This run uses the ASAP7 PDK with modified .lib files. The gates' delay, capacitance and power values were changed, so the results differ from those of the original ASAP7. The other PDK files (.lef, .gds, wire RC) are unchanged.

File: config.mk
export PLATFORM = asap7
export DESIGN_NAME = pipe_stage_reg_flat
export DESIGN_NICKNAME = d
export VERILOG_FILES = /design/src/rtl/pipe_stage_reg_if.sv /design/src/rtl/pipe_stage_reg.sv /design/src/flat_wrapper.sv
export SDC_FILE = /design/constraint.sdc
export NUM_CORES = 1
export LEC_CHECK = 0
export ABC_AREA = 1
export BC_NLDM_LIB_FILES = /design/modified/asap7sc7p5t_AO_RVT_FF_nldm_211120.lib /design/modified/asap7sc7p5t_INVBUF_RVT_FF_nldm_220122.lib /design/modified/asap7sc7p5t_OA_RVT_FF_nldm_211120.lib /design/modified/asap7sc7p5t_SIMPLE_RVT_FF_nldm_211120.lib /design/modified/asap7sc7p5t_SEQ_RVT_FF_nldm_220123.lib
export BUFFER_PORTS_ARGS = -buffer_cell BUFx2_ASAP7_75t_R
export CELL_PAD_IN_SITES_DETAIL_PLACEMENT = 1
export CELL_PAD_IN_SITES_GLOBAL_PLACEMENT = 2
export CORE_MARGIN = 1
export CORE_UTILIZATION = 37
export CORNER = BC
export CTS_CLUSTER_SIZE = 14
export DETAILED_ROUTE_END_ITERATION = 10
export GPL_ROUTABILITY_DRIVEN = 0
export PLACE_DENSITY = 0.91
export SYNTH_ARGS = -nofsm -noshare
export SYNTH_HDL_FRONTEND = slang
export SYNTH_SLANG_ARGS = --single-unit
File: constraint.sdc
# times in ps, capacitances in fF
create_clock -name clk -period 240 [get_ports clk]
set_input_delay 24 -clock clk [delete_from_list [all_inputs] [get_ports clk]]
set_output_delay 24 -clock clk [all_outputs]
set_load 5 [all_outputs]
File: src/rtl/pipe_stage_reg_if.sv
// pipe_stage_reg_if: handshake bundle for one pipeline stage register.
// Ports: in_* upstream valid/ready/data, rep_* replay valid/ready/data,
// flush/bubble hazard controls, out_* downstream valid/ready/data,
// occupancy (held entries) and replay_active (head came from replay).
interface pipe_stage_reg_if #(
  parameter int WIDTH = 64
);
  logic             in_valid;
  logic             in_ready;
  logic [WIDTH-1:0] in_data;
  logic             rep_valid;
  logic             rep_ready;
  logic [WIDTH-1:0] rep_data;
  logic             flush;
  logic             bubble;
  logic             out_valid;
  logic             out_ready;
  logic [WIDTH-1:0] out_data;
  logic [1:0]       occupancy;
  logic             replay_active;
  modport master (
    output in_valid, in_data, rep_valid, rep_data, flush, bubble, out_ready,
    input  in_ready, rep_ready, out_valid, out_data, occupancy, replay_active
  );
  modport slave (
    input  in_valid, in_data, rep_valid, rep_data, flush, bubble, out_ready,
    output in_ready, rep_ready, out_valid, out_data, occupancy, replay_active
  );
endinterface

File: src/rtl/pipe_stage_reg.sv
// pipe_stage_reg: inter-stage pipeline register with skid, replay, flush and bubble.
// Ports: clk, rst_n (async active-low), bus (slave side of pipe_stage_reg_if).
module pipe_stage_reg #(
  parameter int              WIDTH    = 64,
  parameter bit              SKID     = 1'b1,
  parameter logic [WIDTH-1:0] NOP_WORD = '0
) (
  input logic               clk,
  input logic               rst_n,
  pipe_stage_reg_if.slave   bus
);
  logic             h_v_q, h_r_q, s_v_q, s_r_q;
  logic             h_v_d, h_r_d, s_v_d, s_r_d;
  logic [WIDTH-1:0] h_d_q, s_d_q, h_d_d, s_d_d;
  logic             xfer, space, wr;
  logic [WIDTH-1:0] w_data;
  assign xfer   = h_v_q & bus.out_ready & ~bus.bubble;
  // SKID=1 gates only on the skid slot so in_ready stays off the downstream path
  assign space  = ~bus.flush & (SKID ? ~s_v_q : (~h_v_q | xfer));
  assign bus.rep_ready = space;
  assign bus.in_ready  = space & ~bus.rep_valid;
  assign wr     = (bus.rep_valid & space) | (bus.in_valid & bus.in_ready);
  assign w_data = bus.rep_valid ? bus.rep_data : bus.in_data;
  assign bus.out_valid     = h_v_q & ~bus.bubble;
  assign bus.out_data      = bus.out_valid ? h_d_q : NOP_WORD;
  assign bus.occupancy     = {1'b0, h_v_q} + {1'b0, s_v_q};
  assign bus.replay_active = h_r_q;
  always_comb begin
    h_v_d = h_v_q;
    h_r_d = h_r_q;
    h_d_d = h_d_q;
    s_v_d = s_v_q;
    s_r_d = s_r_q;
    s_d_d = s_d_q;
    if (bus.flush) begin
      h_v_d = 1'b0;
      h_r_d = 1'b0;
      s_v_d = 1'b0;
      s_r_d = 1'b0;
    end else if (xfer | ~h_v_q) begin
      // head slot frees up: promote skid first (oldest), else take the new write
      h_v_d = s_v_q | wr;
      h_r_d = s_v_q ? s_r_q : (wr & bus.rep_valid);
      h_d_d = s_v_q ? s_d_q : w_data;
      s_v_d = 1'b0;
      s_r_d = 1'b0;
    end else if (wr) begin
      s_v_d = SKID;
      s_r_d = SKID & bus.rep_valid;
      s_d_d = w_data;
    end
  end
  always_ff @(posedge clk or negedge rst_n) begin
    if (!rst_n) begin
      h_v_q <= 1'b0;
      h_r_q <= 1'b0;
      h_d_q <= NOP_WORD;
      s_v_q <= 1'b0;
      s_r_q <= 1'b0;
      s_d_q <= NOP_WORD;
    end else begin
      h_v_q <= h_v_d;
      h_r_q <= h_r_d;
      h_d_q <= h_d_d;
      s_v_q <= s_v_d;
      s_r_q <= s_r_d;
      s_d_q <= s_d_d;
    end
  end
endmodule

File: src/flat_wrapper.sv
// flat-port wrapper written by rule: the top's interface ports become plain ports
module pipe_stage_reg_flat 
#(
  parameter int              WIDTH    = 64,
  parameter bit              SKID     = 1'b1,
  parameter logic [WIDTH-1:0] NOP_WORD = '0
)
  (clk, rst_n, bus_in_valid, bus_in_data, bus_rep_valid, bus_rep_data, bus_flush, bus_bubble, bus_out_ready, bus_in_ready, bus_rep_ready, bus_out_valid, bus_out_data, bus_occupancy, bus_replay_active);
  pipe_stage_reg_if #(.WIDTH(WIDTH)) bus_i ();
  input logic clk;
  input logic rst_n;
  input wire logic [$bits(bus_i.in_valid)-1:0] bus_in_valid;
  input wire logic [$bits(bus_i.in_data)-1:0] bus_in_data;
  input wire logic [$bits(bus_i.rep_valid)-1:0] bus_rep_valid;
  input wire logic [$bits(bus_i.rep_data)-1:0] bus_rep_data;
  input wire logic [$bits(bus_i.flush)-1:0] bus_flush;
  input wire logic [$bits(bus_i.bubble)-1:0] bus_bubble;
  input wire logic [$bits(bus_i.out_ready)-1:0] bus_out_ready;
  output wire logic [$bits(bus_i.in_ready)-1:0] bus_in_ready;
  output wire logic [$bits(bus_i.rep_ready)-1:0] bus_rep_ready;
  output wire logic [$bits(bus_i.out_valid)-1:0] bus_out_valid;
  output wire logic [$bits(bus_i.out_data)-1:0] bus_out_data;
  output wire logic [$bits(bus_i.occupancy)-1:0] bus_occupancy;
  output wire logic [$bits(bus_i.replay_active)-1:0] bus_replay_active;
  assign bus_i.in_valid = bus_in_valid;
  assign bus_i.in_data = bus_in_data;
  assign bus_i.rep_valid = bus_rep_valid;
  assign bus_i.rep_data = bus_rep_data;
  assign bus_i.flush = bus_flush;
  assign bus_i.bubble = bus_bubble;
  assign bus_i.out_ready = bus_out_ready;
  assign bus_in_ready = bus_i.in_ready;
  assign bus_rep_ready = bus_i.rep_ready;
  assign bus_out_valid = bus_i.out_valid;
  assign bus_out_data = bus_i.out_data;
  assign bus_occupancy = bus_i.occupancy;
  assign bus_replay_active = bus_i.replay_active;
  pipe_stage_reg #(.WIDTH(WIDTH), .SKID(SKID), .NOP_WORD(NOP_WORD)) u_core (.clk(clk), .rst_n(rst_n), .bus(bus_i));
endmodule
File: asap7_excerpts/config.mk
# From asap7/config.mk (excerpt)
# A value set with ?= is a default, which the design's own settings replace.
export DONT_USE_CELLS          = *x1p*_ASAP7* *xp*_ASAP7*
export DONT_USE_CELLS          += SDF* ICG*
export MIN_ROUTING_LAYER       ?= M2
export MIN_CLK_ROUTING_LAYER   ?= M4
export MAX_ROUTING_LAYER       ?= M7
File: asap7_excerpts/tech.lef
# From asap7/lef/asap7_tech_1x_201209.lef (excerpt)
LAYER M2
  TYPE ROUTING ;
  DIRECTION HORIZONTAL ;
  WIDTH 0.018 ;
  PITCH 0.045 0.036 ;
END M2
LAYER M3
  TYPE ROUTING ;
  DIRECTION VERTICAL ;
  PITCH 0.036 ;
  WIDTH 0.018 ;
END M3
LAYER M4
  TYPE ROUTING ;
  DIRECTION HORIZONTAL ;
  PITCH 0.048 ;
  WIDTH 0.024 ;
END M4
LAYER M5
  TYPE ROUTING ;
  DIRECTION VERTICAL ;
  PITCH 0.048 ;
  WIDTH 0.024 ;
END M5
LAYER M6
  TYPE ROUTING ;
  DIRECTION HORIZONTAL ;
  PITCH 0.064 ;
  WIDTH 0.032 ;
END M6
LAYER M7
  TYPE ROUTING ;
  DIRECTION VERTICAL ;
  PITCH 0.064 ;
  WIDTH 0.032 ;
  TYPE ROUTING ;
  DIRECTION VERTICAL ;
END M7
# From asap7/lef/asap7sc7p5t_28_R_1x_220121a.lef (excerpt)
SITE asap7sc7p5t
  CLASS CORE ;
  SIZE 0.054 BY 0.270 ;
END asap7sc7p5t
File: asap7_excerpts/setRC.tcl
# From asap7/setRC.tcl (excerpt)
# Resistance in kohm and capacitance in fF, per um of wire. Final timing uses extracted values instead.
set_layer_rc -layer M2 -resistance 4.62311E-02 -capacitance 1.84542E-01
set_layer_rc -layer M3 -resistance 3.63251E-02 -capacitance 1.53955E-01
set_layer_rc -layer M4 -resistance 2.03083E-02 -capacitance 1.89434E-01
set_layer_rc -layer M5 -resistance 1.93005E-02 -capacitance 1.71593E-01
set_layer_rc -layer M6 -resistance 1.18619E-02 -capacitance 1.76146E-01
set_layer_rc -layer M7 -resistance 1.25311E-02 -capacitance 1.47030E-01
set_wire_rc -signal -resistance 3.23151E-02 -capacitance 1.73323E-01
set_wire_rc -clock -resistance 5.13971E-02 -capacitance 1.44549E-01
File: asap7_excerpts/modified/cells.lib
/* modified .lib (not the original values) */
/* Excerpt of the modified library that the flow read. Cells: for some kinds of gate, the type with
   the most total area after synthesis of the first run. Some cells of the worst setup path after
   layout of the first run are included. Delay tables are given for some arcs of that path, cut to
   the rows and columns near its slews and loads. Further tables are examples, with their first few
   index points only. All files have the units and conditions of the first. Other cells, attributes
   and tables are omitted. */
/* /design/modified/asap7sc7p5t_AO_RVT_FF_nldm_211120.lib (modified) */
library (asap7sc7p5t_AO_RVT_FF_nldm_211120) {
  delay_model : table_lookup;
  capacitive_load_unit (1,ff);
  leakage_power_unit : "1pW";
  time_unit : "1ps";
  voltage_unit : "1V";
  nom_voltage : 0.77;
  lu_table_template (delay_template_7x7_x1) {
    variable_1 : input_net_transition;
    variable_2 : total_output_net_capacitance;
  }
  cell (AOI21x1_ASAP7_75t_R) {
    area : 0.11664;
    leakage_power () {
      value : 132.5;
    }
    pin (Y) {
      direction : output;
      function : "(!A1 * !B) + (!A2 * !B)";
      timing () {
        related_pin : "A1";
        timing_sense : negative_unate;
        timing_type : combinational;
        cell_rise (delay_template_7x7_x1) {
          index_1 ("5, 10, 20");
          index_2 ("0.36, 0.72, 1.44");
          values ( \
            "5.7891, 6.79424, 8.70939", \
            "6.7011, 7.81851, 9.76683", \
            "7.94887, 9.23552, 11.5326" \
          );
        }
      }
    }
    pin (A1) {
      direction : input;
      capacitance : 1.04142;
    }
    pin (A2) {
      direction : input;
      capacitance : 0.915407;
    }
    pin (B) {
      direction : input;
      capacitance : 1.04296;
    }
  }
}
/* /design/modified/asap7sc7p5t_INVBUF_RVT_FF_nldm_220122.lib (modified) */
library (asap7sc7p5t_INVBUF_RVT_FF_nldm_211120) {
  lu_table_template (delay_template_7x7_x1) {
    variable_1 : input_net_transition;
    variable_2 : total_output_net_capacitance;
  }
  cell (BUFx12_ASAP7_75t_R) {
    area : 0.23328;
    pin (Y) {
      direction : output;
      function : "A";
      timing () {
        related_pin : "A";
        timing_sense : positive_unate;
        timing_type : combinational;
        cell_fall (delay_template_7x7_x1) {
          index_1 ("20, 40");
          index_2 ("23.04, 46.08");
          values ( \
            "22.159, 26.6618", \
            "27.0789, 31.6069" \
          );
        }
      }
    }
    pin (A) {
      direction : input;
      capacitance : 1.37631;
    }
  }
  cell (BUFx2_ASAP7_75t_R) {
    area : 0.0729;
    leakage_power () {
      value : 135.687;
    }
    pin (Y) {
      direction : output;
      function : "A";
    }
    pin (A) {
      direction : input;
      capacitance : 0.594353;
    }
  }
  cell (BUFx6f_ASAP7_75t_R) {
    area : 0.1458;
    pin (Y) {
      direction : output;
      function : "A";
      timing () {
        related_pin : "A";
        timing_sense : positive_unate;
        timing_type : combinational;
        cell_fall (delay_template_7x7_x1) {
          index_1 ("10, 20, 40");
          index_2 ("2.88, 5.76");
          values ( \
            "10.6921, 11.9873", \
            "13.1525, 14.4678", \
            "16.6838, 18.072" \
          );
        }
      }
    }
    pin (A) {
      direction : input;
      capacitance : 1.37315;
    }
  }
  cell (INVx1_ASAP7_75t_R) {
    area : 0.04374;
    leakage_power () {
      value : 46.9673;
    }
    pin (Y) {
      direction : output;
      function : "!A";
      timing () {
        related_pin : "A";
        timing_sense : negative_unate;
        timing_type : combinational;
        cell_rise (delay_template_7x7_x1) {
          index_1 ("5, 10, 20");
          index_2 ("0.72, 1.44, 2.88");
          values ( \
            "7.56765, 10.4451, 16.0797", \
            "9.72121, 12.8954, 18.5047", \
            "12.7689, 16.9853, 23.6292" \
          );
        }
      }
    }
    pin (A) {
      direction : input;
      capacitance : 0.861482;
    }
  }
}
/* /design/modified/asap7sc7p5t_OA_RVT_FF_nldm_211120.lib (modified) */
library (asap7sc7p5t_OA_RVT_FF_nldm_211120) {
  lu_table_template (delay_template_7x7_x1) {
    variable_1 : input_net_transition;
    variable_2 : total_output_net_capacitance;
  }
  power_lut_template (power_template_7x7_x1) {
    variable_1 : input_transition_time;
    variable_2 : total_output_net_capacitance;
  }
  cell (OAI21x1_ASAP7_75t_R) {
    area : 0.11664;
    leakage_power () {
      value : 135.53;
    }
    pin (Y) {
      direction : output;
      function : "(!A1 * !A2) + (!B)";
      timing () {
        related_pin : "A1";
        timing_sense : negative_unate;
        timing_type : combinational;
        cell_rise (delay_template_7x7_x1) {
          index_1 ("5, 10, 20");
          index_2 ("0.72, 1.44, 2.88");
          values ( \
            "6.17552, 7.72743, 10.7301", \
            "7.39491, 8.92247, 11.9343", \
            "9.42994, 11.3193, 14.5456" \
          );
        }
      }
      internal_power () {
        related_pin : "B";
        when : "(!A1 * A2)";
        rise_power (power_template_7x7_x1) {
          index_1 ("5, 10, 20");
          index_2 ("0.72, 1.44, 2.88");
          values ( \
            "0.327282, 0.33361, 0.342412", \
            "0.3197, 0.323518, 0.331587", \
            "0.31979, 0.322688, 0.325708" \
          );
        }
      }
    }
    pin (A1) {
      direction : input;
      capacitance : 1.27639;
    }
    pin (A2) {
      direction : input;
      capacitance : 1.11129;
    }
    pin (B) {
      direction : input;
      capacitance : 1.42026;
    }
  }
}
/* /design/modified/asap7sc7p5t_SIMPLE_RVT_FF_nldm_211120.lib (modified) */
library (asap7sc7p5t_SIMPLE_RVT_FF_nldm_250407) {
  lu_table_template (delay_template_7x7) {
    variable_1 : input_net_transition;
    variable_2 : total_output_net_capacitance;
  }
  power_lut_template (power_template_7x7) {
    variable_1 : input_transition_time;
    variable_2 : total_output_net_capacitance;
  }
  cell (AND2x2_ASAP7_75t_R) {
    area : 0.08748;
    cell_leakage_power : 129.773;
    leakage_power () {
      value : 129.773;
    }
    pin (Y) {
      direction : output;
      function : "(A * B)";
    }
    pin (A) {
      direction : input;
      capacitance : 0.51463;
    }
    pin (B) {
      direction : input;
      capacitance : 0.52508;
    }
  }
  cell (AND2x4_ASAP7_75t_R) {
    area : 0.1458;
    pin (Y) {
      direction : output;
      function : "(A * B)";
      timing () {
        related_pin : "A";
        timing_sense : positive_unate;
        timing_type : combinational;
        cell_fall (delay_template_7x7) {
          index_1 ("40, 80");
          index_2 ("2.88, 5.76");
          values ( \
            "37.5531, 41.1442", \
            "48.7421, 52.6056" \
          );
        }
      }
    }
    pin (A) {
      direction : input;
      capacitance : 1.02674;
    }
    pin (B) {
      direction : input;
      capacitance : 0.989443;
    }
  }
  cell (NAND2x1_ASAP7_75t_R) {
    area : 0.08748;
    cell_leakage_power : 121.218;
    leakage_power () {
      value : 121.218;
    }
    pin (Y) {
      direction : output;
      function : "(!A) + (!B)";
      timing () {
        related_pin : "A";
        timing_sense : negative_unate;
        timing_type : combinational;
        cell_rise (delay_template_7x7) {
          index_1 ("5, 10");
          index_2 ("0.72, 1.44");
          values ( \
            "6.5917, 8.29362", \
            "7.98488, 9.69697" \
          );
        }
      }
      internal_power () {
        related_pin : "B";
        rise_power (power_template_7x7) {
          index_1 ("5, 10");
          index_2 ("0.72, 1.44");
          values ( \
            "0.235683, 0.257677", \
            "0.214957, 0.234039" \
          );
        }
      }
    }
    pin (A) {
      direction : input;
      capacitance : 1.08977;
    }
    pin (B) {
      direction : input;
      capacitance : 1.09136;
    }
  }
  cell (NOR2x1_ASAP7_75t_R) {
    area : 0.08748;
    cell_leakage_power : 67.4332;
    leakage_power () {
      value : 67.4332;
    }
    pin (Y) {
      direction : output;
      function : "(!A * !B)";
      timing () {
        related_pin : "B";
        timing_sense : negative_unate;
        timing_type : combinational;
        cell_fall (delay_template_7x7) {
          index_1 ("20, 40, 80");
          index_2 ("2.88, 5.76");
          values ( \
            "16.2347, 23.4118", \
            "20.8077, 29.6963", \
            "26.8929, 38.6688" \
          );
        }
      }
    }
    pin (A) {
      direction : input;
      capacitance : 0.91513;
    }
    pin (B) {
      direction : input;
      capacitance : 0.92752;
    }
  }
  cell (OR2x2_ASAP7_75t_R) {
    area : 0.08748;
    cell_leakage_power : 225.346;
    leakage_power () {
      value : 225.346;
    }
    pin (Y) {
      direction : output;
      function : "(A) + (B)";
      timing () {
        related_pin : "A";
        timing_sense : positive_unate;
        timing_type : combinational;
        cell_rise (delay_template_7x7) {
          index_1 ("5, 10, 20");
          index_2 ("1.44, 2.88");
          values ( \
            "12.4268, 14.4759", \
            "13.7846, 15.8284", \
            "16.3437, 18.3875" \
          );
        }
      }
    }
    pin (A) {
      direction : input;
      capacitance : 0.729131;
    }
    pin (B) {
      direction : input;
      capacitance : 0.726493;
    }
  }
  cell (TIEHIx1_ASAP7_75t_R) {
    area : 0.04374;
    cell_leakage_power : 0.890791;
    leakage_power () {
      value : 0.890791;
    }
    pin (H) {
      direction : output;
      function : "1";
    }
  }
  cell (XOR2x2_ASAP7_75t_R) {
    area : 0.16038;
    cell_leakage_power : 337.521;
    leakage_power () {
      value : 337.521;
    }
    pin (Y) {
      direction : output;
      function : "(A * !B) + (!A * B)";
      timing () {
        related_pin : "A";
        timing_sense : non_unate;
        timing_type : combinational;
        cell_rise (delay_template_7x7) {
          index_1 ("5, 10");
          index_2 ("1.44, 2.88");
          values ( \
            "25.5833, 28.4465", \
            "27.2084, 30.0762" \
          );
        }
      }
    }
    pin (A) {
      direction : input;
      capacitance : 0.955993;
    }
    pin (B) {
      direction : input;
      capacitance : 1.03847;
    }
  }
}
/* /design/modified/asap7sc7p5t_SEQ_RVT_FF_nldm_220123.lib (modified) */
library (asap7sc7p5t_SEQ_RVT_FF_nldm_220123) {
  lu_table_template (delay_template_7x7) {
    variable_1 : input_net_transition;
    variable_2 : total_output_net_capacitance;
  }
  power_lut_template (passive_power_template_7x1) {
    variable_1 : input_transition_time;
  }
  cell (DFFASRHQNx1_ASAP7_75t_R) {
    area : 0.37908;
    leakage_power () {
      value : 207.831;
    }
    pin (QN) {
      direction : output;
      function : "IQN";
      timing () {
        related_pin : "CLK";
        timing_sense : non_unate;
        timing_type : rising_edge;
        cell_rise (delay_template_7x7) {
          index_1 ("5, 10");
          index_2 ("0.72, 1.44, 2.88, 5.76");
          values ( \
            "43.5938, 47.7614, 54.6404, 66.0604", \
            "45.3816, 49.5612, 56.4434, 67.8611" \
          );
        }
      }
    }
    pin (CLK) {
      direction : input;
      capacitance : 0.518247;
      internal_power () {
        when : "(!D * !RESETN * !SETN * !QN)";
        rise_power (passive_power_template_7x1) {
          index_1 ("5, 10, 20");
          values ( \
            "0.244185, 0.240652, 0.23723" \
          );
        }
      }
    }
    pin (D) {
      direction : input;
      capacitance : 0.642132;
    }
    pin (RESETN) {
      direction : input;
      capacitance : 0.826996;
    }
    pin (SETN) {
      direction : input;
      capacitance : 1.19939;
    }
    ff (IQN,IQNN) {
      clear : "!SETN";
      clocked_on : "CLK";
      next_state : "!D";
      preset : "!RESETN";
    }
  }
}
# results with the modified .lib
# == Use of the excerpt's cells after synthesis of the first run ==
# synth_cell_usage
cell,n,total_area_um2
DFFASRHQNx1,132,50.039
NAND2x1,263,23.007
OAI21x1,193,22.512
INVx1,197,8.617
NOR2x1,70,6.124
AND2x2,64,5.599
BUFx2,54,3.937
BUFx6f,8,1.166
AOI21x1,2,0.233
XOR2x2,1,0.160
OR2x2,1,0.087
TIEHIx1,1,0.044
other types (9),159,23.518
total,1145,145.042

# == Worst setup path after layout of the first run, arc by arc ==
# With extracted wires. A load is pins plus wire; the timer also models wire resistance, so a delay can differ from the table's value at that load.
# layout_path_start
kind,register to output
launch_clk_at_ps,49.1
# layout_path_arcs
cell,pins,edge_in_out,wire_delay_in_ps,input_transition_ps,fanout,load_fF,arc_delay_ps,t_out_ps
DFFASRHQNx1,CLK->QN,rise->rise,0.0,8.7,2,2.22,52.7,101.8
NOR2x1,B->Y,rise->fall,0.3,27.9,3,3.75,20.3,122.3
BUFx12,A->Y,fall->fall,0.3,26.3,25,28.94,20.1,142.7
AND2x4,A->Y,fall->fall,14.7,48.2,1,1.53,38.1,195.4
BUFx6f,A->Y,fall->fall,0.1,10.5,1,5.18,11.6,207.2
# layout_capture
arrival_time_ps,207.7
required_ps,216.0
slack_ps,8.3

# results with the modified .lib
==> impl_metrics.yaml, run 1 <==
run_status:
  status: "complete, no violations"
route:
  wl_um: 3470
  drt-vias-per-instance: 6.18
  drtIter0Drc: 174
  ant_nets: 0
  post_drt_wl_per_cell_um: 1.97
  vias: 10861
  drc: 0
  drt_first_pass_iters: 4
critical_path:
  critPathLaunchType: "register"
  cp.depth: 4
  worstReg2RegEnd: "u_core.h_d_q[0]$_DFFE_PN0P_"
  cp_top_family: "simple AND/OR/NAND/NOR gates"
  critical_path.slowest_cell: "DFFASRHQNx1"
  reg2reg_from: "u_core.s_v_q$_DFFE_PN0P_"
  crit_fanout: 25
  worstSetupPathType: "reg2out"
  end_kind: "output port"
  reg2regPathDepth: 4
  worst_ep_arrival_time_ps: 208
  cp_data_required_time_ps: 216
  r2r_slack_ps: 27
  crit_end: "bus_out_data[9]"
  cp_num_buf_inv: 2
  crit_path_max_incr_delay_ps: 53
  setup.worst_path.start: "u_core.h_v_q$_DFFE_PN0P_"
  crit_chain: "NOR2x1 > BUFx12 > AND2x4 > BUFx6f"
logic_synthesis:
  synth_fa_ha_area_share_pct: 0
  synth.cell_area_um2: 145
  synth_comb_area_leader: "simple AND/OR/NAND/NOR gates"
  synth.avg_cell_area_um2: 0.127
  synth_xor_area_share_pct: 0.111
  yosysWarnings: 1
  synthSimpleGateAreaFrac_pct: 38.3
  syn_inst: 1145
  seq_area_frac_synth_pct: 34.5
  synth-async-reset-ratio_pct: 100
  synth_compound_area_share_pct: 16.0
  ys.flop_type: "DFFASRHQNx1"
  yosysUniqueCellTypes: 21
  synth-seq-cells: 132
global_routing:
  track_usage_pct: 9.02
  grt_max_degree: 70
  grt_pass1_vias: 11187
  grt_pass1_wl_um: 5550
  gr-total-overflow: 0
power:
  leakage_nw: 147
  worst_ir_drop_vdd_v: 0.00478
  total_power_mw: 2.64
  powerDensity_mw_per_mm2: 14300
job:
  drv_cap: 0
place:
  placed_area_um2: 167
  place_hpwl_um: 2360
  dp_worst_setup_slack_ps: 31.4
  dp_cells: 1582
  io_buffers: 204
layout:
  syn_to_final_growth_pct: 27.4
  fin_util_pct: 47.4
  final-instance-count-excl-fill: 1758
  antenna_cells: 0
  nNetsFinal: 1734
  nFillCells: 2719
  drive_above_1_share_pct: 30.8
  final_cell_area_um2: 185
sta:
  tns_ps: 0
  maxSlewViolCount: 0
  worst_slack_ps: 8.32
  worst_pin_slew_ps: 158
  hold_violations: 0
  whs_ps: 1.88
  rsz0062_at_grt: "true"
  clock_skew_ps: 3.52
  fin_crit_ps: 232
  period_share_pct: 96.5
  slew_headroom_pct: 50.5
  fmax_ghz: 4.32
  setup_viol: 0
clock_network:
  cts_tree: "done"
  cts-buffers-inserted: 17
  insertion_delay_ps: 50
  cts_max_level: 4
  clkSlewWorstSetupHoldPaths_ps: 9
  clockBufferDepth: 2
  clockRootBuffer: "BUFx4"
  clock_sinks: 132
die:
  die_x_um: 21.8
  die_area_um2: 475
  rows: 73
  initial_core_util_pct: 37.2
  die_y_um: 21.8
  core_um2: 390
  ios: 205
worst_hold_path:
  hp-class: "in2reg"
[power breakdown]
group	internal, mW	total, mW	switching (mW)
Clock	0.401	0.792	0.392
Combinational	0.345	1.06	0.717
Sequential	0.675	0.784	0.109
Total	1.42	2.64	1.22
[per-layer routing]
| layer | track usage (%) | up-vias | wire (um) |
|---|---|---|---|
| M7 | 0 | - | 0 |
| M6 | 0 | 0 | 0 |
| M5 | 2.78 | 0 | 147 |
| M4 | 2.09 | 143 | 207 |
| M3 | 20.1 | 447 | 1850 |
| M2 | 18.7 | 6007 | 1260 |
| M1 | - | 4264 | - |
[worst min path at each step]
stage / startpoint / to / depth (start not counted)
6_report: bus_in_data[44] / u_core.s_d_q[44]$_DFFE_PN0P_ / 5
5_1_grt: bus_in_data[13] / u_core.h_d_q[13]$_DFFE_PN0P_ / 5
4_1_cts: bus_in_data[27] / u_core.s_d_q[27]$_DFFE_PN0P_ / 5
3_5_place_dp: rst_n / u_core.h_d_q[41]$_DFFE_PN0P_ / 1
3_3_place_gp: rst_n / u_core.h_d_q[41]$_DFFE_PN0P_ / 1
2_1_floorplan: rst_n / u_core.bus.replay_active$_DFFE_PN0P_ / 0
[layout by cell type, fill, tap and decap left out, types with 3 or more instances in the layout]
cell,instances
NAND2x1,261
INVx3,6
AND2x2,39
BUFx3,31
BUFx10,16
INVx1,197
BUFx2,339
AND2x4,25
OAI21x1,193
NAND3x1,128
INVx4,4
BUFx8,3
BUFx6f,18
NOR2x1,69
TIEHIx1,132
DFFASRHQNx1,132
[registers in the layout, indices dropped and copies added, names as in the netlist]
| name | flops |
|---|---|
| u_core.h_d_q | 64 |
| u_core.h_v_q | 1 |
| u_core.bus.replay_active | 1 |
| u_core.s_r_q | 1 |
| u_core.s_d_q | 64 |
| u_core.s_v_q | 1 |
[final cells by class]
type,count,area [um^2],share of cell area [%]
Inverter,199,8.81,4.77
Tie cell,132,5.77,3.12
Tap cell,146,4.26,2.30
Sequential cell,132,50.0,27.1
Timing Repair Buffer,390,30.4,16.4
Multi-Input combinational cell,727,80.5,43.6
Clock inverter,11,0.816,0.442
Clock buffer,21,4.21,2.28
[cell usage after synthesis (2+ instances only)]
cell type / number / area, um^2
OAI21x1: 193 / 22.5
BUFx4f: 5 / 0.583
BUFx6f: 8 / 1.17
BUFx3: 19 / 1.66
BUFx2: 54 / 3.94
INVx1: 197 / 8.62
NAND3x1: 128 / 20.5
AND2x2: 64 / 5.60
OA21x2: 2 / 0.204
NAND2x1: 263 / 23.0
DFFASRHQNx1: 132 / 50.0
AOI21x1: 2 / 0.233
NOR2x1: 70 / 6.12
[cells by family (layout without fill, tap and decap cells)]
| family | count (synthesis) | in the layout |
|---|---|---|
| simple gates | 527 | 527 |
| flops | 132 | 132 |
| compound gates | 199 | 199 |
| other cells | 1 | 132 |
| buf+inv | 285 | 621 |
| xor+xnor | 1 | 1 |
[worst min-delay path, stage by stage]
cell     delay [ps]
BUFx2             9
INVx1             8
OAI21x1           8
NAND3x1          10
NAND2x1           6
[what timing repair did]
action	in CTS	in global routing
setup buffers	1	1
hold buffers	139	2
endpoints found under the hold margin	160	2
gates resized for setup	29	10
cloned	0	1
pin swaps	13	2
setup endpoints to repair	49	26
Note: power is estimated with default switching activity, not from simulation.
==> run 2, diff against run 1 <==
- SETUP_SLACK_MARGIN: default -> 15.0
- TNS_END_PERCENT: default -> 100
# results with the modified .lib
==> run 2 against run 1 <==
Maximum frequency increased by 1.5%. Sequential share of layout area about the same. Clock power about the same. Power about the same. Sequential cell count unchanged. First-iteration DRC count increased by 5.2%. Combinational power about the same. Non-clock buffer count unchanged. Hold slack got worse by 0.056 ps. Final cell count unchanged. Utilization about the same.
==> impl_metrics.yaml, run 2 (synthesis results as in run 1) <==
clock_network:
  cts_tree: "done"
  cts-buffers-inserted: 17
  insertion_delay_ps: 50
  clock_sinks: 132
  clockBufferDepth: 2
  clkSlewWorstSetupHoldPaths_ps: 9
  cts_max_level: 4
  clockRootBuffer: "BUFx4"
route:
  drc: 0
  wl_um: 3480
  post_drt_wl_per_cell_um: 1.98
  drt_first_pass_iters: 4
  ant_nets: 0
  drt-vias-per-instance: 6.20
  drtIter0Drc: 183
  vias: 10895
die:
  initial_core_util_pct: 37.2
  core_um2: 390
  rows: 73
  die_y_um: 21.8
  ios: 205
  die_x_um: 21.8
  die_area_um2: 475
place:
  io_buffers: 204
  place_hpwl_um: 2360
sta:
  clock_skew_ps: 3.51
  slew_headroom_pct: 50.5
  fmax_ghz: 4.38
  maxSlewViolCount: 0
  tns_ps: 0
  setup_viol: 0
  period_share_pct: 95.1
  hold_violations: 0
  fin_crit_ps: 228
  worst_pin_slew_ps: 158
  rsz0062_at_grt: "true"
global_routing:
  gr-total-overflow: 0
  grt_pass1_vias: 11200
  track_usage_pct: 9.09
  grt_pass1_wl_um: 5580
  grt_max_degree: 70
critical_path:
  critPathLaunchType: "register"
  worst_ep_arrival_time_ps: 204
  crit_fanout: 13
  worstSetupPathType: "reg2out"
  end_kind: "output port"
  cp_data_required_time_ps: 216
layout:
  syn_to_final_growth_pct: 27.4
  largestRegisters: "u_core.h_d_q (64), u_core.s_d_q (64)"
  nNetsFinal: 1734
  final_common_cell: "BUFx2"
  drive_above_1_share_pct: 30.8
  nFillCells: 2723
  final_cell_mix: "344 x BUFx2, 261 x NAND2x1, 197 x INVx1"
  antenna_cells: 0
power:
  worst_ir_drop_vdd_v: 0.00475
  total_power_mw: 2.64
  leakage_nw: 147
  powerDensity_mw_per_mm2: 14300
worst_hold_path:
  hp-class: "in2reg"
job:
  drv_cap: 0
run_status:
  status: "complete, no violations"
-- run 2: changes by cell type in the layout (fill, tap and decap cells not counted) --
cell	change
AND2x2	-1
AND2x4	+1
BUFx2	+5
BUFx3	-5
BUFx4f	+1
BUFx6f	-1
NOR2x1	-1
NOR2x2	+1
-- run 2: area by class of cell --
cell class | count | area, um^2 | area share, %
clock buffer | 21 | 4.21 | 2.28
clock inverter | 11 | 0.816 | 0.442
inverter | 199 | 8.81 | 4.77
multi-input combinational | 727 | 80.6 | 43.6
sequential | 132 | 50.0 | 27.1
tap | 146 | 4.26 | 2.30
tie | 132 | 5.77 | 3.12
timing repair buffer | 390 | 30.3 | 16.4
-- run 2: critical path: stages (launching register included) --
cell	delay [ps]
DFFASRHQNx1	57
NOR2x2	20
BUFx12	19
AND2x4	32
BUFx2	15
-- run 2: final timing paths --
check | slack, ps | cells after the start | from | end
worst max register to register | 27 | 4 | u_core.s_v_q$_DFFE_PN0P_ | u_core.h_d_q[0]$_DFFE_PN0P_
max in group asynchronous | 193 | 4 | rst_n | u_core.h_d_q[58]$_DFFE_PN0P_
worst min-delay path | 2 | 5 | bus_in_data[44] | u_core.s_d_q[44]$_DFFE_PN0P_
min in group asynchronous | 7 | 4 | rst_n | u_core.s_d_q[47]$_DFFE_PN0P_
worst max-delay path | 12 | 4 | u_core.h_v_q$_DFFE_PN0P_ | bus_out_data[15]
worst min register to register | 43 | 1 | u_core.bus.replay_active$_DFFE_PN0P_ | u_core.bus.replay_active$_DFFE_PN0P_
-- run 2: layer usage --
| layer | wire (um) | vias to the layer above | GRT usage [%] |
|---|---|---|---|
| M1 | - | 4264 | - |
| M3 | 1850 | 445 | 20.1 |
| M7 | 0 | - | 0 |
| M6 | 0 | 0 | 0 |
| M4 | 215 | 141 | 2.09 |
| M2 | 1270 | 6045 | 18.9 |
| M5 | 147 | 0 | 2.78 |
-- run 2: power breakdown --
group	internal [mW]	switching [mW]	total, mW	leakage [nW]
registers	0.675	0.109	0.784	16.3
clock network	0.401	0.392	0.793	7.02
logic	0.345	0.718	1.06	124
total	1.42	1.22	2.64	147
-- run 2: repair_timing --
item,4_1_cts,5_1_grt
endpoints found under the hold margin,160,2
endpoints found under the setup margin,64,64
gates resized for setup,34,1
cloned,2,0
setup buffers,1,0
hold buffers,139,2
pin swaps,14,4
-- run 2: per-stage QoR --
stage / cells / setup slack, ps / area [um^2] / utilization [%] / hold WS [ps]
floorplan: 1276 / 65.5 / 151 / - / 4.05
global route: 1758 / 6.35 / 185 / 47.4 / 0.407
CTS: 1756 / 13.2 / 185 / 47.4 / 0.000659
global placement: 1582 / 37.6 / 167 / 43.0 / 36.6
detailed placement: 1582 / 31.4 / 167 / 43.0 / 35.7
finish: 1758 / 11.8 / 185 / 47.4 / 1.83
==> run 3, diff against run 2 <==
- clock period: 240 -> 260 ps (I/O delays scaled with it)
# results with the modified .lib
==> run 3 against run 2 <==
The run now ends with negative setup slack unresolved. Largest power group unchanged. Register-to-register slack got worse by 30 ps. Clock power is 4.3% lower. Setup slack worse by 15 ps. Largest cell class unchanged.
==> impl_metrics.yaml, run 3 (synthesis results as in run 1) <==
sta:
  fin_crit_ps: 263
  worst_slack_ps: -3.39
  rsz0062_at_grt: "true"
  slew_headroom_pct: 10.3
  clock_skew_ps: 2.87
  period_share_pct: 101
  maxSlewViolCount: 0
  setup_viol: 7
  hold_violations: 0
  worst_pin_slew_ps: 287
  fmax_ghz: 3.80
critical_path:
  worstSetupPathType: "reg2reg"
  reg2regPathDepth: 6
  cp_data_required_time_ps: 302
  r2r_slack_ps: -3
  worst_ep_arrival_time_ps: 305
  reg2reg_from: "u_core.h_v_q$_DFFE_PN0P_"
  worstReg2RegEnd: "u_core.h_d_q[0]$_DFFE_PN0P_"
  critPathLaunchType: "register"
  crit_fanout: 129
  end_kind: "register"
worst_hold_path:
  min_from: "bus_in_data[21]"
  hp-class: "in2reg"
  holdPathEnd: "u_core.h_d_q[21]$_DFFE_PN0P_"
  hold_path_depth: 5
clock_network:
  cts_max_level: 4
  cts_tree: "done"
  clkSlewWorstSetupHoldPaths_ps: 10
  clock_sinks: 132
  clockRootBuffer: "BUFx4"
  cts-buffers-inserted: 17
  clockBufferDepth: 2
  insertion_delay_ps: 50
global_routing:
  gr-total-overflow: 0
  track_usage_pct: 8.81
  grt_pass1_wl_um: 5430
  grt_max_degree: 130
  grt_pass1_vias: 10753
route:
  drt-vias-per-instance: 6.15
  drc: 0
  ant_nets: 0
  m2Wirelength_um: 1260
  drt_first_pass_iters: 4
  m4WireLength_um: 221
  drtIter0Drc: 185
  vias: 10507
  wl_um: 3350
  dr_wl_m3_um: 1730
  post_drt_wl_per_cell_um: 1.96
place:
  io_buffers: 204
  place_hpwl_um: 2280
  dp_cells: 1574
power:
  worst_ir_drop_vdd_v: 0.00445
  powerDensity_mw_per_mm2: 13500
  leakage_nw: 142
layout:
  largestRegisters: "u_core.h_d_q (64), u_core.s_d_q (64)"
  final_cell_mix: "308 x BUFx2, 261 x NAND2x1, 197 x INVx1"
  nNetsFinal: 1686
  antenna_cells: 0
  syn_to_final_growth_pct: 24.4
  drive_above_1_share_pct: 28.7
  fin_util_pct: 46.3
  final_common_cell: "BUFx2"
  final-instance-count-excl-fill: 1709
die:
  die_area_um2: 475
  core_um2: 390
  die_y_um: 21.8
  ios: 205
  rows: 73
  die_x_um: 21.8
  initial_core_util_pct: 37.2
job:
  drv_cap: 0
run_status:
  status: "finished, violations left"
  violations: "negative setup slack"
[run 3: worst max-delay path by stage]
stage                                        start                      endpoint  depth (start not counted)
final                     u_core.h_v_q$_DFFE_PN0P_   u_core.h_d_q[0]$_DFFE_PN0P_                          6
after detailed placement  u_core.h_v_q$_DFFE_PN0P_              bus_out_data[11]                          4
after floorplan           u_core.h_v_q$_DFFE_PN0P_  u_core.h_d_q[10]$_DFFE_PN0P_                          7
after global placement    u_core.h_v_q$_DFFE_PN0P_              bus_out_data[11]                          4
after CTS                 u_core.h_v_q$_DFFE_PN0P_              bus_out_data[11]                          4
after global routing      u_core.h_v_q$_DFFE_PN0P_   u_core.h_d_q[0]$_DFFE_PN0P_                          6
[run 3: worst max-delay path, stage by stage, from the launching register on]
cell and delay, ps:
DFFASRHQNx1 52, BUFx3 17, INVx1 13, OAI21x1 15, BUFx24 22, NAND3x1 38, OAI21x1 8
[run 3: power breakdown]
group	total [mW]	internal (mW)	switching, mW	leakage [nW]
sequential	0.724	0.623	0.101	16.3
combinational	0.951	0.306	0.645	118
clock	0.759	0.422	0.337	7.73
[run 3: stage by stage]
| step | power (mW) | setup TNS, ps | worst slack, ps | instance area [um^2] | hold slack [ps] |
|---|---|---|---|---|---|
| finish | 2.43 | -10.6 | -3.39 | 180 | 1.85 |
| global route | 2.54 | 0 | 3.69 | 180 | 0.210 |
| global placement | 1.63 | 0 | 49.6 | 167 | 42.8 |
| CTS | 2.45 | 0 | 15.5 | 180 | 0.00779 |
| detailed placement | 1.64 | 0 | 39.6 | 167 | 43.3 |
| floorplan | 1.48 | 0 | 85.5 | 151 | 6.05 |
[run 3: routing by layer]
metal	GRT usage, %	vias up	share of wire [%]
M1	-	4165	-
M2	19.0	5771	38
M3	18.8	427	52
M4	2.40	144	6.6
M5	2.60	0	4.1
M6	0	0	0
M7	0	-	0
[run 3: final cells by class]
type / instances / area [um^2]
Timing Repair Buffer: 342 / 26.8
Tap cell: 146 / 4.26
Inverter: 199 / 8.81
Fill cell: 2683 / 209
Clock buffer: 25 / 5.00
Clock inverter: 6 / 0.394
Multi-Input combinational cell: 727 / 79.3
Tie cell: 132 / 5.77
Sequential cell: 132 / 50.0
[run 3: timing repair]
item                       in CTS  in global routing
pin swaps                       0                  1
setup buffers                   1                  0
hold buffers                  102                  1
gates resized for setup         0                  5
hold endpoints to repair      165                  1
setup endpoints to repair      49                 79
